===== config.mk =====
export PLATFORM = ihp-sg13g2
export DESIGN_NAME = hazard_scoreboard_flat
export DESIGN_NICKNAME = d
export VERILOG_FILES = /design/src/rtl/hazard_scoreboard_pkg.sv /design/src/rtl/hazard_scoreboard_if.sv /design/src/rtl/hazard_scoreboard_pend_counter.sv /design/src/rtl/hazard_scoreboard.sv /design/src/flat_wrapper.sv
export SDC_FILE = /design/constraint.sdc
export NUM_CORES = 1
export LEC_CHECK = 0
export BUFFER_PORTS_ARGS = -buffer_cell sg13g2_buf_2
export CAP_MARGIN = 10
export CORE_MARGIN = 22
export CORE_UTILIZATION = 59
export DETAILED_ROUTE_END_ITERATION = 7
export HOLD_SLACK_MARGIN = 0.08
export PLACE_DENSITY = 0.82
export SLEW_MARGIN = 15
export SYNTH_ARGS = -nofsm -noshare
export SYNTH_HDL_FRONTEND = slang
export SYNTH_HIERARCHICAL = 1
export SYNTH_SLANG_ARGS = --single-unit

===== constraint.sdc =====
create_clock -name clk -period 3.3 [get_ports clk]
set_clock_uncertainty 0.2 [all_clocks]
set_input_delay 0.495 -clock clk [delete_from_list [all_inputs] [get_ports clk]]
set_output_delay 0.495 -clock clk [all_outputs]
set_load 0.05 [all_outputs]

===== src/rtl/hazard_scoreboard_pkg.sv =====
// hazard_pkg: shared defaults and types for the hazard scoreboard.
//   NREG_DEF / AW_DEF / LATW_DEF / NRD_DEF / WB_LAT_DEF : parameter defaults
//   LAT_ALU / LAT_LOAD : latency encodings driven on wr_lat by the decoder
//   regnum_t / lat_t   : register-number and latency field types
package hazard_pkg;

  localparam int NREG_DEF   = 32;
  localparam int AW_DEF     = 5;
  localparam int LATW_DEF   = 3;
  localparam int NRD_DEF    = 2;
  localparam int WB_LAT_DEF = 3;

  typedef logic [AW_DEF-1:0]   regnum_t;
  typedef logic [LATW_DEF-1:0] lat_t;

  localparam lat_t LAT_ALU  = 3'd1;
  localparam lat_t LAT_LOAD = 3'd2;

endpackage


===== src/rtl/hazard_scoreboard_if.sv =====
// hazard_scoreboard_if: ID-stage <-> scoreboard bundle.
//   master : ID stage, drives the instruction fields and flush, sees the verdict
//   slave  : scoreboard, returns stall/issue (combinational) and busy/stall_cnt
interface hazard_scoreboard_if
  import hazard_pkg::*;
#(
  parameter int AW   = AW_DEF,
  parameter int NRD  = NRD_DEF,
  parameter int LATW = LATW_DEF
);

  logic                   id_valid;
  logic [NRD-1:0][AW-1:0] rd_num;
  logic [NRD-1:0]         rd_used;
  logic                   wr_en;
  logic [AW-1:0]          wr_num;
  logic [LATW-1:0]        wr_lat;
  logic                   flush;
  logic                   stall;
  logic                   issue;
  logic                   busy;
  logic [31:0]            stall_cnt;

  modport master (
    output id_valid, rd_num, rd_used, wr_en, wr_num, wr_lat, flush,
    input  stall, issue, busy, stall_cnt
  );

  modport slave (
    input  id_valid, rd_num, rd_used, wr_en, wr_num, wr_lat, flush,
    output stall, issue, busy, stall_cnt
  );

endinterface


===== src/rtl/hazard_scoreboard_pend_counter.sv =====
// pend_counter: one register's result-latency countdown.
//   clk, rst  : clock, synchronous active-high reset (clears the count)
//   load_en   : an instruction writing this register issues this cycle
//   load_lat  : its latency in cycles
//   pend      : current countdown; nonzero means the value is not yet readable
//   pend_nxt  : value the countdown takes at the next edge (ignoring rst)
// The issue cycle itself is the first latency cycle, so a latency L leaves
// L-1 visible in the cycle after issue: ALU (1) never blocks a consumer,
// a load (2) blocks exactly one.
module pend_counter
  import hazard_pkg::*;
#(
  parameter int LATW = LATW_DEF
) (
  input  logic            clk,
  input  logic            rst,
  input  logic            load_en,
  input  logic [LATW-1:0] load_lat,
  output logic [LATW-1:0] pend,
  output logic [LATW-1:0] pend_nxt
);

  localparam logic [LATW-1:0] ZERO = {LATW{1'b0}};
  localparam logic [LATW-1:0] ONE  = {{(LATW-1){1'b0}}, 1'b1};

  logic [LATW-1:0] pend_r;
  logic [LATW-1:0] dec_s;
  logic [LATW-1:0] ld_dec_s;
  logic [LATW-1:0] nxt_s;

  function automatic logic [LATW-1:0] sat_dec(input logic [LATW-1:0] v);
    if (v != ZERO) begin
      sat_dec = v - ONE;
    end else begin
      sat_dec = ZERO;
    end
  endfunction

  // Next count: decrement, and on a new write keep the later of old and new.
  always_comb begin
    dec_s    = sat_dec(pend_r);
    ld_dec_s = sat_dec(load_lat);
    nxt_s    = dec_s;
    if (load_en && (ld_dec_s > dec_s)) begin
      nxt_s = ld_dec_s;
    end else begin
      nxt_s = dec_s;
    end
  end

  // Countdown register.
  always_ff @(posedge clk) begin
    if (rst) begin
      pend_r <= ZERO;
    end else begin
      pend_r <= nxt_s;
    end
  end

  assign pend     = pend_r;
  assign pend_nxt = nxt_s;

endmodule


===== src/rtl/hazard_scoreboard.sv =====
// hazard_scoreboard: RAW interlock for an in-order ID stage.
//   clk, rst     : clock, synchronous active-high reset
//   hs (slave)   : id_valid, rd_num/rd_used (NRD sources), wr_en/wr_num/wr_lat,
//                  flush in; stall, issue (combinational), busy, stall_cnt
//                  (registered) out
// stall/issue look only at the current countdowns and the ID fields, never at
// their own outputs, so there is no combinational loop through the pipeline.
module hazard_scoreboard
  import hazard_pkg::*;
#(
  parameter int NREG   = NREG_DEF,
  parameter int AW     = AW_DEF,
  parameter int NRD    = NRD_DEF,
  parameter int LATW   = LATW_DEF,
  parameter int FWD_EN = 1,
  parameter int WB_LAT = WB_LAT_DEF
) (
  input  logic               clk,
  input  logic               rst,
  hazard_scoreboard_if.slave hs
);

  localparam logic [LATW-1:0] ZERO_LAT = {LATW{1'b0}};
  localparam logic [31:0]     CNT_MAX  = 32'hFFFF_FFFF;
  localparam logic [31:0]     CNT_ONE  = 32'h0000_0001;

  logic [LATW-1:0] pend_s     [NREG];
  logic [LATW-1:0] pend_nxt_s [NREG];
  logic [NRD-1:0]  hit_s;
  logic            stall_s;
  logic            issue_s;
  logic [LATW-1:0] load_lat_s;
  logic            busy_nxt_s;
  logic            busy_r;
  logic [31:0]     stall_cnt_r;

  // $0 is hardwired, so it can never be pending.
  assign pend_s[0]     = ZERO_LAT;
  assign pend_nxt_s[0] = ZERO_LAT;

  for (genvar r = 1; r < NREG; r++) begin : g_pend
    logic load_sel_s;
    assign load_sel_s = issue_s && hs.wr_en && (hs.wr_num == AW'(r));
    pend_counter #(.LATW(LATW)) u_pend (
      .clk      (clk),
      .rst      (rst),
      .load_en  (load_sel_s),
      .load_lat (load_lat_s),
      .pend     (pend_s[r]),
      .pend_nxt (pend_nxt_s[r])
    );
  end

  for (genvar p = 0; p < NRD; p++) begin : g_port
    assign hit_s[p] = hs.rd_used[p] && (pend_s[hs.rd_num[p]] != ZERO_LAT);
  end

  // Latency source: decoder-supplied with forwarding, fixed writeback otherwise.
  always_comb begin
    load_lat_s = ZERO_LAT;
    if (FWD_EN != 0) begin
      load_lat_s = hs.wr_lat;
    end else begin
      load_lat_s = LATW'(WB_LAT);
    end
  end

  // Issue decision; flush squashes the instruction and masks the stall.
  always_comb begin
    stall_s = 1'b0;
    issue_s = 1'b0;
    if (hs.id_valid && !hs.flush) begin
      stall_s = |hit_s;
      issue_s = ~(|hit_s);
    end else begin
      stall_s = 1'b0;
      issue_s = 1'b0;
    end
  end

  // busy reflects the countdowns that will be live after this edge.
  always_comb begin
    busy_nxt_s = 1'b0;
    for (int r = 0; r < NREG; r++) begin
      busy_nxt_s = busy_nxt_s | (pend_nxt_s[r] != ZERO_LAT);
    end
  end

  // busy register.
  always_ff @(posedge clk) begin
    if (rst) begin
      busy_r <= 1'b0;
    end else begin
      busy_r <= busy_nxt_s;
    end
  end

  // Saturating stall-cycle counter.
  always_ff @(posedge clk) begin
    if (rst) begin
      stall_cnt_r <= 32'h0000_0000;
    end else if (stall_s && (stall_cnt_r != CNT_MAX)) begin
      stall_cnt_r <= stall_cnt_r + CNT_ONE;
    end else begin
      stall_cnt_r <= stall_cnt_r;
    end
  end

  assign hs.stall     = stall_s;
  assign hs.issue     = issue_s;
  assign hs.busy      = busy_r;
  assign hs.stall_cnt = stall_cnt_r;

endmodule


===== src/flat_wrapper.sv =====
// flat-port wrapper written by rule: the top's interface ports become plain ports
module hazard_scoreboard_flat import hazard_pkg::*;
#(
  parameter int NREG   = NREG_DEF,
  parameter int AW     = AW_DEF,
  parameter int NRD    = NRD_DEF,
  parameter int LATW   = LATW_DEF,
  parameter int FWD_EN = 1,
  parameter int WB_LAT = WB_LAT_DEF
)
  (clk, rst, hs_id_valid, hs_rd_num, hs_rd_used, hs_wr_en, hs_wr_num, hs_wr_lat, hs_flush, hs_stall, hs_issue, hs_busy, hs_stall_cnt);
  hazard_scoreboard_if #(.AW(AW), .NRD(NRD), .LATW(LATW)) hs_i ();
  input  logic clk;
  input  logic rst;
  input wire logic [$bits(hs_i.id_valid)-1:0] hs_id_valid;
  input wire logic [$bits(hs_i.rd_num)-1:0] hs_rd_num;
  input wire logic [$bits(hs_i.rd_used)-1:0] hs_rd_used;
  input wire logic [$bits(hs_i.wr_en)-1:0] hs_wr_en;
  input wire logic [$bits(hs_i.wr_num)-1:0] hs_wr_num;
  input wire logic [$bits(hs_i.wr_lat)-1:0] hs_wr_lat;
  input wire logic [$bits(hs_i.flush)-1:0] hs_flush;
  output wire logic [$bits(hs_i.stall)-1:0] hs_stall;
  output wire logic [$bits(hs_i.issue)-1:0] hs_issue;
  output wire logic [$bits(hs_i.busy)-1:0] hs_busy;
  output wire logic [$bits(hs_i.stall_cnt)-1:0] hs_stall_cnt;
  assign hs_i.id_valid = hs_id_valid;
  assign hs_i.rd_num = hs_rd_num;
  assign hs_i.rd_used = hs_rd_used;
  assign hs_i.wr_en = hs_wr_en;
  assign hs_i.wr_num = hs_wr_num;
  assign hs_i.wr_lat = hs_wr_lat;
  assign hs_i.flush = hs_flush;
  assign hs_stall = hs_i.stall;
  assign hs_issue = hs_i.issue;
  assign hs_busy = hs_i.busy;
  assign hs_stall_cnt = hs_i.stall_cnt;
  hazard_scoreboard #(.NREG(NREG), .AW(AW), .NRD(NRD), .LATW(LATW), .FWD_EN(FWD_EN), .WB_LAT(WB_LAT)) u_core (.clk(clk), .rst(rst), .hs(hs_i));
endmodule

==> results of run 1 <==
==> cell usage in the layout, fill, tap and decap left out, types with 2 or more instances in the layout <==
cell,netlist,layout
buf_16,1,16
nand2b_1,40,40
nor4_2,0,10
nor2_1,343,343
mux2_1,141,141
buf_1,14,294
and2_1,69,69
tiehi,32,126
mux4_1,2,2
and4_1,7,7
a22oi_1,99,99
nand4_1,16,16
nand3b_1,2,2
or3_2,0,4
nor3_1,125,101
or4_1,2,2
nand3_1,17,17
o21ai_1,123,123
or2_1,11,11
buf_8,3,43
nand2_1,176,174
nand2_2,1,3
dfrbpq_2,0,12
nor3_2,0,24
a221oi_1,38,38
nor4_1,32,22
buf_2,10,111
a21o_1,37,37
and3_1,6,6
dfrbpq_1,126,114
inv_1,136,137
nor2b_1,114,114
a21oi_1,130,127
or3_1,30,26
a21oi_2,0,3
==> area by class of cell <==
type	instances	area [sq um]
sequential	126	6190
fill	1770	9500
inverter	136	742
timing repair buffer	416	3390
multi-input combinational	1562	15700
tie	126	914
clock inverter	2	10.9
clock buffer	49	1500
==> timing repair <==
item | 4_1_cts | 5_1_grt
resized for setup | 5 | 65
endpoints found under the hold margin | 0 | 0
setup buffers | 0 | 18
hold buffers | 0 | 0
pin swaps | 0 | 35
setup endpoints to repair | 1 | 1
==> power breakdown <==
group | switching [mW] | internal (mW) | total (mW)
clock network | 0.619 | 1.44 | 2.06
logic | 0.282 | 0.155 | 0.437
registers | 0.00264 | 2.07 | 2.08
==> flip-flops by register name, summed over array words and instances, names as in the netlist <==
signal	flops
u_core/hs.stall_cnt	32
u_core/g_pend.u_pend/pend	93
u_core/hs.busy	1
==> through the flow <==
step                      worst slack (ns)   util  TNS (ns)  area [sq um]
after global placement              -0.289  0.695    -0.289         26400
final                             -0.00197  0.750  -0.00197         28400
after global routing                -0.115  0.750    -0.115         28400
after CTS                           0.0140  0.736         0         27900
after detailed placement            -0.376  0.695    -0.376         26400
after floorplan                      0.294      -         0         23600
==> layer usage <==
metal	vias up	routed length (um)	track usage
Metal1	7627	-	-
Metal2	7142	29000	0.340
Metal3	1010	23900	0.184
Metal4	14	5640	0.00819
Metal5	-	81	0
==> cell usage after synthesis, types with 38 or more instances <==
library cell	count	share of area
and2_1	69	0.027
nand2b_1	40	0.016
nand2_1	176	0.056
a221oi_1	38	0.024
o21ai_1	123	0.049
inv_1	136	0.032
mux2_1	141	0.11
nor3_1	125	0.050
nor2b_1	114	0.045
nor2_1	343	0.11
a22oi_1	99	0.047
dfrbpq_1	126	0.27
a21oi_1	130	0.052
==> kinds of logic after synthesis <==
logic type / after synthesis / share of synthesized area
and+or+nand+nor: 992 / 0.364
AOI/OAI and AO/OA: 427 / 0.192
buffers and inverters: 169 / 0.0490
muxes: 143 / 0.115
DFF: 126 / 0.270
other: 32 / 0.0101
==> worst max-delay path by stage <==
stage                                startpoint        endpoint  slack (ns)
6_report       u_core/g_pend[23].u_pend/pend[1]  u_core/hs.busy      -0.002
5_1_grt        u_core/g_pend[23].u_pend/pend[1]  u_core/hs.busy       -0.12
4_1_cts        u_core/g_pend[23].u_pend/pend[2]  u_core/hs.busy        0.01
3_5_place_dp                       hs_rd_num[0]  u_core/hs.busy       -0.38
3_3_place_gp                       hs_rd_num[0]  u_core/hs.busy       -0.29
2_1_floorplan                      hs_rd_num[6]  u_core/hs.busy        0.29
==> tightest hold or removal path, cell delays in order, from the launching register on <==
cell      delay [ns]
dfrbpq_1        0.19
a21oi_1         0.05
nor3_1          0.04
==> impl_metrics.tcl, run 1 <==
set metrics [dict create \
    synth_cell_types 32 \
    worst_hold_path.endpoint "u_core/hs.stall_cnt[24]" \
    dp_hpwl_um 45300 \
    numCtsBuffers 49 \
    tightest_slew_ns 0.421 \
    hold_viol 0 \
    final_nets 2442 \
    ios 60 \
    antenna_found_initial 0 \
    tapCellCount 0 \
    die-height_um 241 \
    drc 0 \
    ir_drop_v 0.00539 \
    fmax_ghz 0.303 \
    synth.yosys.warnings 35 \
    diodes 0 \
    dp_cells 2348 \
    hp-start "u_core/hs.stall_cnt[24]" \
    rsz0062_at_grt "true" \
    clkTransAtPathRegs_ns 0.03 \
    crit_buf_inv 5 \
    drt-pass1-iter-count 5 \
    fin_ws_ns -0.00197 \
    required_ns 3.34 \
    power.density_nw_per_um2 161 \
    avgViaCountPerCell 6.53 \
    critPathArrivalTime_ns 3.35 \
    gr-usage-all-layers 0.128 \
    first_global_vias 14148 \
    coreArea_sq_um 37900 \
    wire_per_inst_um 24.2 \
    fp.dieArea_sq_um 58100 \
    grt_max_degree 17 \
    drt_wl_total_um 58600 \
    syn_inst 1889 \
    clockBufferDepth 3 \
    worstPathMaxFanout 6 \
    period_needed_ns 3.30 \
    violations "max-fanout violations, negative setup slack" \
    cts_tree "built" \
    seq_area_frac_synth 0.270 \
    fp.dieW_um 241 \
    root_buffer "buf_8" \
    ys.flop_type "dfrbpq_1" \
    r2r_end "u_core/hs.busy" \
    power_mw 4.57 \
    num_rows 51 \
    run_status "complete, but fails checks" \
    setup_viol_count_final 1 \
    grt_pass1_wl_um 90300 \
    crit_cells 21 \
    cts_max_level 5 \
    drv_fanout 1 \
    r2r_start "u_core/g_pend[23].u_pend/pend[1]" \
    portBuffers 59 \
    drt_iter0_markers 1400 \
    syn_avg_cell_area_sq_um 12.1 \
    clkSinkCount 126 \
    clk_latency_ns 0.38 \
    timing.final.crit_share 1.00 \
    cp_slowest_cell "or3_2" \
    hold-path-cell-count 2 \
    path_cells "nor3_2, buf_2, a221oi_1, or4_1, or2_1, a22oi_1, o21ai_1, or3_2, buf_8, buf_8, nor3_2, nand2_2, a21oi_2, a22oi_1, mux2_1, nor4_2, buf_2, nand4_1, buf_2, nor4_2, a21oi_1" \
    p_leak_nw 764 \
    drive_gt1_frac 0.0947 \
    vias 15793 \
    maxCapViolations 0 \
    crit_path_max_incr_delay_ns 0.26 \
    max_slew_margin 0.832 \
    min_path_type "reg -> reg" \
    rr_worst_depth 21 \
    initial_core_util 0.603 \
    synth_seq_cells 126 \
    cp_common_cell "buf_2" \
    critical_path_class "reg -> reg" \
    cp-end-kind "register" \
    layoutNonFillerInstCount 2417 \
    ant_nets 0 \
    synth_area_sq_um 22900 \
    r2r_setup_slack_ns -0.002 \
    slew_viol_final 0 \
    gp_congestion 0.524 \
    cp-start-kind "register" \
    gr-total-overflow 0 \
    timing.hold.ws_ns 0.120 \
    critical_path.top_delay_family "simple AND/OR/NAND/NOR gates" \
    area_delta_synth_final_pct 24.2 \
]
Note: power is estimated with default switching activity, not from simulation.
==> run 2: changes to the inputs <==
--- a/config.mk
+++ b/config.mk
@@ -5,13 +5,13 @@
 export SDC_FILE = /design/constraint.sdc
 export NUM_CORES = 1
 export LEC_CHECK = 0
-export BUFFER_PORTS_ARGS = -buffer_cell sg13g2_buf_2
 export CAP_MARGIN = 10
 export CORE_MARGIN = 22
-export CORE_UTILIZATION = 59
+export CORE_UTILIZATION = 65
 export DETAILED_ROUTE_END_ITERATION = 7
+export DONT_BUFFER_PORTS = 1
 export HOLD_SLACK_MARGIN = 0.08
-export PLACE_DENSITY = 0.82
+export PLACE_DENSITY = 0.87
 export SLEW_MARGIN = 15
 export SYNTH_ARGS = -nofsm -noshare
 export SYNTH_HDL_FRONTEND = slang
==> run 2 against run 1 <==
The run ends with max-fanout violations unresolved. Critical endpoint unchanged. Clock-buffer cell count is the same. Global-route usage hardly changed. Highest routed layer unchanged. Total power fell by 4.0%. Maximum frequency up 3.3%. Core utilization shrank 0.087 points. Final area down 8.7%. Non-clock buffer count down 290. Setup slack gained 0.11 ns.
==> impl_metrics.tcl, run 2 (same netlist as run 1, synthesis figures left out) <==
set metrics [dict create \
    run_status "complete, but fails checks" \
    violations "max-fanout violations" \
    root_buffer "buf_8" \
    area_delta_synth_final_pct 13.4 \
    required_ns 3.34 \
    cp-start-kind "register" \
    portBuffers 0 \
    tightest_slew_ns 0.458 \
    route.metal4.wl_um 5130 \
    slew_viol_final 0 \
    fp.dieW_um 232 \
    cp-end-kind "register" \
    die-height_um 232 \
    drt_wl_total_um 54000 \
    diodes 0 \
    clockBufferDepth 3 \
    ios 60 \
    min_path_type "in -> reg" \
    setup_viol_count_final 0 \
    clkSinkCount 126 \
    wire_per_inst_um 25.4 \
    wl_metal3_um 22600 \
    fmax_ghz 0.313 \
    hold_viol 0 \
    gr-usage-all-layers 0.128 \
    first_global_vias 13128 \
    hold_buffers 0 \
    drt-pass1-iter-count 5 \
    avgViaCountPerCell 6.88 \
    coreArea_sq_um 34700 \
    num_rows 49 \
    timing.final.crit_share 0.969 \
    drv_fanout 1 \
    grt_pass1_wl_um 84500 \
    clkTransAtPathRegs_ns 0.03 \
    initial_core_util 0.660 \
    p_leak_nw 690 \
    ant_nets 0 \
    drc 0 \
    cts_max_level 5 \
    gp_congestion 0.543 \
    power.density_nw_per_um2 169 \
    critPathArrivalTime_ns 3.24 \
    final_common_cell "nor2_1" \
    worstPathMaxFanout 8 \
    vias 14631 \
    maxCapViolations 0 \
    dp_hpwl_um 36700 \
    period_needed_ns 3.20 \
    wl_metal2_um 26100 \
    fin_setup_tns_ns 0 \
    drt_iter0_markers 1437 \
    antenna_found_initial 0 \
    critical_path_class "reg -> reg" \
    gr-total-overflow 0 \
    largest_reg_flops 93 \
    max_slew_margin 0.817 \
    tapCellCount 0 \
    numCtsBuffers 49 \
    grt_max_degree 218 \
    top_layer "Metal5" \
    cts_tree "built" \
    fp.dieArea_sq_um 53700 \
    clk_latency_ns 0.37 \
    final_nets 2152 \
    ir_drop_v 0.00909 \
    final_core_util 0.749 \
    drive_gt1_frac 0.0503 \
    final_cell_mix "nor2_1 (343), nand2_1 (176), mux2_1 (141)" \
]
==> run 2: path summary, 6_finish.rpt <==
| path | slack (ns) | depth (start not counted) | from | end |
|---|---|---|---|---|
| max | 0.10 | 18 | u_core/g_pend[18].u_pend/pend[1] | u_core/hs.busy |
| min | 0.009 | 1 | rst | u_core/g_pend[30].u_pend/pend[2] |
| max reg2reg | 0.10 | 18 | u_core/g_pend[18].u_pend/pend[1] | u_core/hs.busy |
| min reg2reg | 0.22 | 2 | u_core/g_pend[27].u_pend/pend[0] | u_core/g_pend[27].u_pend/pend[0] |
==> run 2: layer usage <==
metal	GRT usage	vias to the layer above
Metal5	0	-
Metal2	0.336	6644
Metal4	0.00943	24
Metal1	-	7035
Metal3	0.186	928
==> run 2: power by group <==
group | switching, mW | internal [mW] | total, mW
Combinational | 0.151 | 0.100 | 0.252
Sequential | 0.00670 | 2.07 | 2.08
Clock | 0.619 | 1.44 | 2.06
==> run 2: final cells by class <==
class,count,area (sq um)
clock inverter,2,10.9
inverter,136,740
timing repair buffer,126,994
tie,126,914
sequential,126,6170
multi-input combinational,1562,15600
clock buffer,49,1500
fill,1613,8710
==> run 2: worst max-delay path, stage by stage (launching register included) <==
cell,delay (ns)
dfrbpq_1,0.22
nor3_1,0.26
mux2_1,0.16
mux4_1,0.18
a221oi_1,0.09
o21ai_1,0.08
o21ai_1,0.09
or3_2,0.25
buf_4,0.12
nor3_1,0.17
buf_2,0.14
nand2_1,0.07
a21oi_1,0.08
a22oi_1,0.14
mux2_1,0.18
nor4_1,0.19
nand4_1,0.21
nor4_2,0.16
a21oi_1,0.09
==> run 2: metrics by stage <==
step                      setup WS, ns  cell area, sq um  hold WS [ns]  instances  power [mW]
after detailed placement       -0.0949             24100         0.245       2066        2.33
after CTS                       0.0126             25600        0.0981       2117        4.38
after floorplan                  0.294             23600         0.204       1983        2.30
final                            0.103             26000       0.00900       2127        4.39
after global routing           -0.0412             26000         0.138       2127        4.51
after global placement         -0.0632             24100         0.237       2066        2.32
==> run 2: what timing repair did <==
item / 4_1_cts / 5_1_grt
gates resized for setup: 2 / 35
pin swaps: 0 / 23
setup endpoints to repair: 1 / 1
setup buffers: 0 / 10
cloned: 0 / 0
==> run 3: changes to the inputs <==
--- a/config.mk
+++ b/config.mk
@@ -5,6 +5,7 @@
 export SDC_FILE = /design/constraint.sdc
 export NUM_CORES = 1
 export LEC_CHECK = 0
+export ABC_AREA = 1
 export CAP_MARGIN = 10
 export CORE_MARGIN = 22
 export CORE_UTILIZATION = 65
==> run 3 against run 2 <==
The run still ends with max-fanout violations unresolved. Flip-flop and latch count is the same. Total power grew 2.7%. Final cell count up 3.7%. Maximum frequency grew 1.9%. Worst hold slack improved by 0.064 ns. Core utilization rose by 0.65 points. Sequential share of layout area grew 0.59 points. Routed wire length decreased by 7.4%. Largest power group unchanged.
==> impl_metrics.tcl, run 3 <==
set metrics [dict create \
    run_status "complete, but fails checks" \
    violations "max-fanout violations" \
    clockBufferDepth 3 \
    cp-start-kind "register" \
    min_path_type "in -> reg" \
    syn_inst 1962 \
    setup_viol_count_final 0 \
    drc 0 \
    max_slew_margin 0.841 \
    cts_max_level 5 \
    r2r_start "u_core/hs.stall_cnt[0]" \
    p_int_mw 3.65 \
    synth_comb_area_leader "simple AND/OR/NAND/NOR gates" \
    required_ns 3.35 \
    synth_area_leaders "dfrbpq_1 (28%), nand2_1 (12%), nand2_2 (7.6%), inv_1 (6.8%), nor2_1 (5.5%)" \
    critPathArrivalTime_ns 3.18 \
    p_leak_nw 672 \
    ant_nets 0 \
    clkTransAtPathRegs_ns 0.02 \
    r2r_end "u_core/hs.stall_cnt[6]" \
    hold-path-cell-count 2 \
    swShare 0.190 \
    timing.final.crit_share 0.951 \
    synth_seq_cells 126 \
    seqPwrFrac 0.470 \
    gr-total-overflow 0 \
    num_rows 48 \
    cp-end-kind "register" \
    synth.yosys.warnings 35 \
    fp.dieArea_sq_um 52400 \
    synth_common_cells "nand2_1 (357), inv_1 (276), nor2_1 (167)" \
    grt_pass1_wl_um 76400 \
    synth_compound_gate_area_share 0.109 \
    largest_reg_flops 93 \
    synth_xor_area_frac 0.0111 \
    period_needed_ns 3.14 \
    synth_mux_area_frac 0 \
    p_clk_frac 0.454 \
    final_core_util 0.755 \
    syn_avg_cell_area_sq_um 11.3 \
    ios 60 \
    pwr-share-comb 0.076 \
    worst_hold_path.endpoint "u_core/g_pend[15].u_pend/pend[0]" \
    power.density_nw_per_um2 178 \
    maxCapViolations 0 \
    first_global_vias 11966 \
    area_delta_synth_final_pct 13.9 \
    drt_iter0_markers 1070 \
    drv_fanout 1 \
    ir_drop_v 0.00395 \
    r2r_setup_slack_ns 0.16 \
    synth_area_sq_um 22200 \
    coreArea_sq_um 33500 \
    cts_tree "built" \
    dp_hpwl_um 35700 \
    clk_latency_ns 0.38 \
    clkSinkCount 126 \
    final_common_cell "nand2_1" \
    final_nets 2230 \
    seq_area_frac_synth 0.278 \
    initial_core_util 0.663 \
    fmax_ghz 0.319 \
    portBuffers 0 \
    vias 13290 \
    avgViaCountPerCell 6.03 \
    die-height_um 229 \
    antenna_found_initial 0 \
    hp-start "rst" \
    diodes 0 \
    switchingPower_mw 0.855 \
    worstPathMaxFanout 8 \
    grt_max_degree 156 \
    final_cell_mix "nand2_1 (357), inv_1 (278), nand2_2 (156)" \
    wire_per_inst_um 22.7 \
    tapCellCount 0 \
    fp.dieW_um 229 \
    yosysTopAreaCell "dfrbpq_1" \
    drt-pass1-iter-count 5 \
    power_mw 4.51 \
    synth_cell_types 33 \
    drive_gt1_frac 0.272 \
    rr_worst_depth 17 \
    post-synth-top-count-cell "nand2_1" \
    synth_top_cell_area_share 0.278 \
    root_buffer "buf_8" \
    slew_viol_final 0 \
    critical_path_class "reg -> reg" \
    gr-usage-all-layers 0.124 \
    drt_wl_total_um 50000 \
    ys.flop_type "dfrbpq_1" \
    yosys.area_share.simple 0.470 \
    numCtsBuffers 49 \
    hold_viol 0 \
    tightest_slew_ns 0.398 \
    gp_congestion 0.494 \
]
run 3: cell types whose count changed in the layout (fill, tap and decap cells not counted), moves of 90 or more:
cell and delta:
a22oi_1 -93, inv_1 +140, inv_2 +93, mux2_1 -141, nand2_1 +181, nand2_2 +155
nor2_1 -188, nor2_2 +115, nor2b_1 -110, nor3_1 -90
run 3: worst max-delay path, stage by stage (launching register included):
cell and delay, ns:
dfrbpq_1 0.24, nand3_1 0.14, nor3_2 0.18, nand4_1 0.20, nor3_2 0.15, nand4_1 0.16
buf_2 0.13, nor3_2 0.15, nand4_1 0.20, nor3_2 0.16, nand4_1 0.19, nor3_2 0.16
nand4_1 0.20, buf_2 0.17, buf_1 0.16, nand3_1 0.08, nand2_1 0.07, nor2_1 0.08
run 3: worst max path at each step:
stage	startpoint	slack (ns)	depth (start not counted)	end
detailed placement	hs_rd_num[7]	-0.10	23	u_core/hs.busy
floorplan	hs_rd_num[5]	0.13	23	u_core/hs.busy
finish	u_core/hs.stall_cnt[0]	0.16	17	u_core/hs.stall_cnt[6]
CTS	u_core/g_pend[24].u_pend/pend[2]	0.09	22	u_core/hs.busy
global route	u_core/hs.stall_cnt[0]	-0.07	16	u_core/hs.stall_cnt[0]
global placement	hs_rd_num[7]	-0.05	23	u_core/hs.busy
run 3: cell type report:
type                            count  area (sq um)
Clock inverter                      2          10.9
Clock buffer                       49          1500
Inverter                          401          2530
Fill cell                        1542          8210
Sequential cell                   126          6170
Multi-Input combinational cell   1387         13300
Timing Repair Buffer              114           927
Tie cell                          126           914
run 3: logic make-up (layout without fill, tap and decap cells):
group	Yosys count	in the layout
simple gates	1144	1144
buf+inv	417	566
compound gates	226	226
flops	126	126
other cells	32	126
xor+xnor	17	17
run 3: routing by layer:
layer / wire length, um / track usage / up-vias
Metal1: - / - / 6599
Metal2: 25500 / 0.335 / 5954
Metal3: 19400 / 0.173 / 732
Metal4: 5090 / 0.00851 / 5
Metal5: 40 / 0 / -
run 3: through the flow:
stage | instances | setup WS, ns | hold WS, ns | instance area, sq um | TNS [ns]
6_report | 2205 | 0.163 | 0.0728 | 25300 | 0
4_1_cts | 2177 | 0.0881 | 0.0892 | 24900 | 0
5_1_grt | 2205 | -0.0749 | 0.0836 | 25300 | -0.631
3_5_place_dp | 2123 | -0.102 | 0.127 | 23400 | -0.102
3_3_place_gp | 2123 | -0.0454 | 0.114 | 23400 | -0.0454
2_1_floorplan | 2056 | 0.133 | 0.170 | 22900 | 0
run 3: what timing repair did:
action,CTS,global route
setup buffers,0,18
setup endpoints to repair,0,32
resized for setup,0,30
endpoints found under the hold margin,38,13
hold buffers,3,4
run 3: power groups by stage:
| stage | Combinational, mW | Sequential (mW) | Clock, mW |
|---|---|---|---|
| 2_1_floorplan | 0.253 | 2.14 | 0 |
| 3_3_place_gp | 0.291 | 2.14 | 0 |
| 3_5_place_dp | 0.304 | 2.14 | 0 |
| 4_1_cts | 0.318 | 2.12 | 2.06 |
| 5_1_grt | 0.375 | 2.12 | 2.14 |
| 6_report | 0.341 | 2.12 | 2.05 |
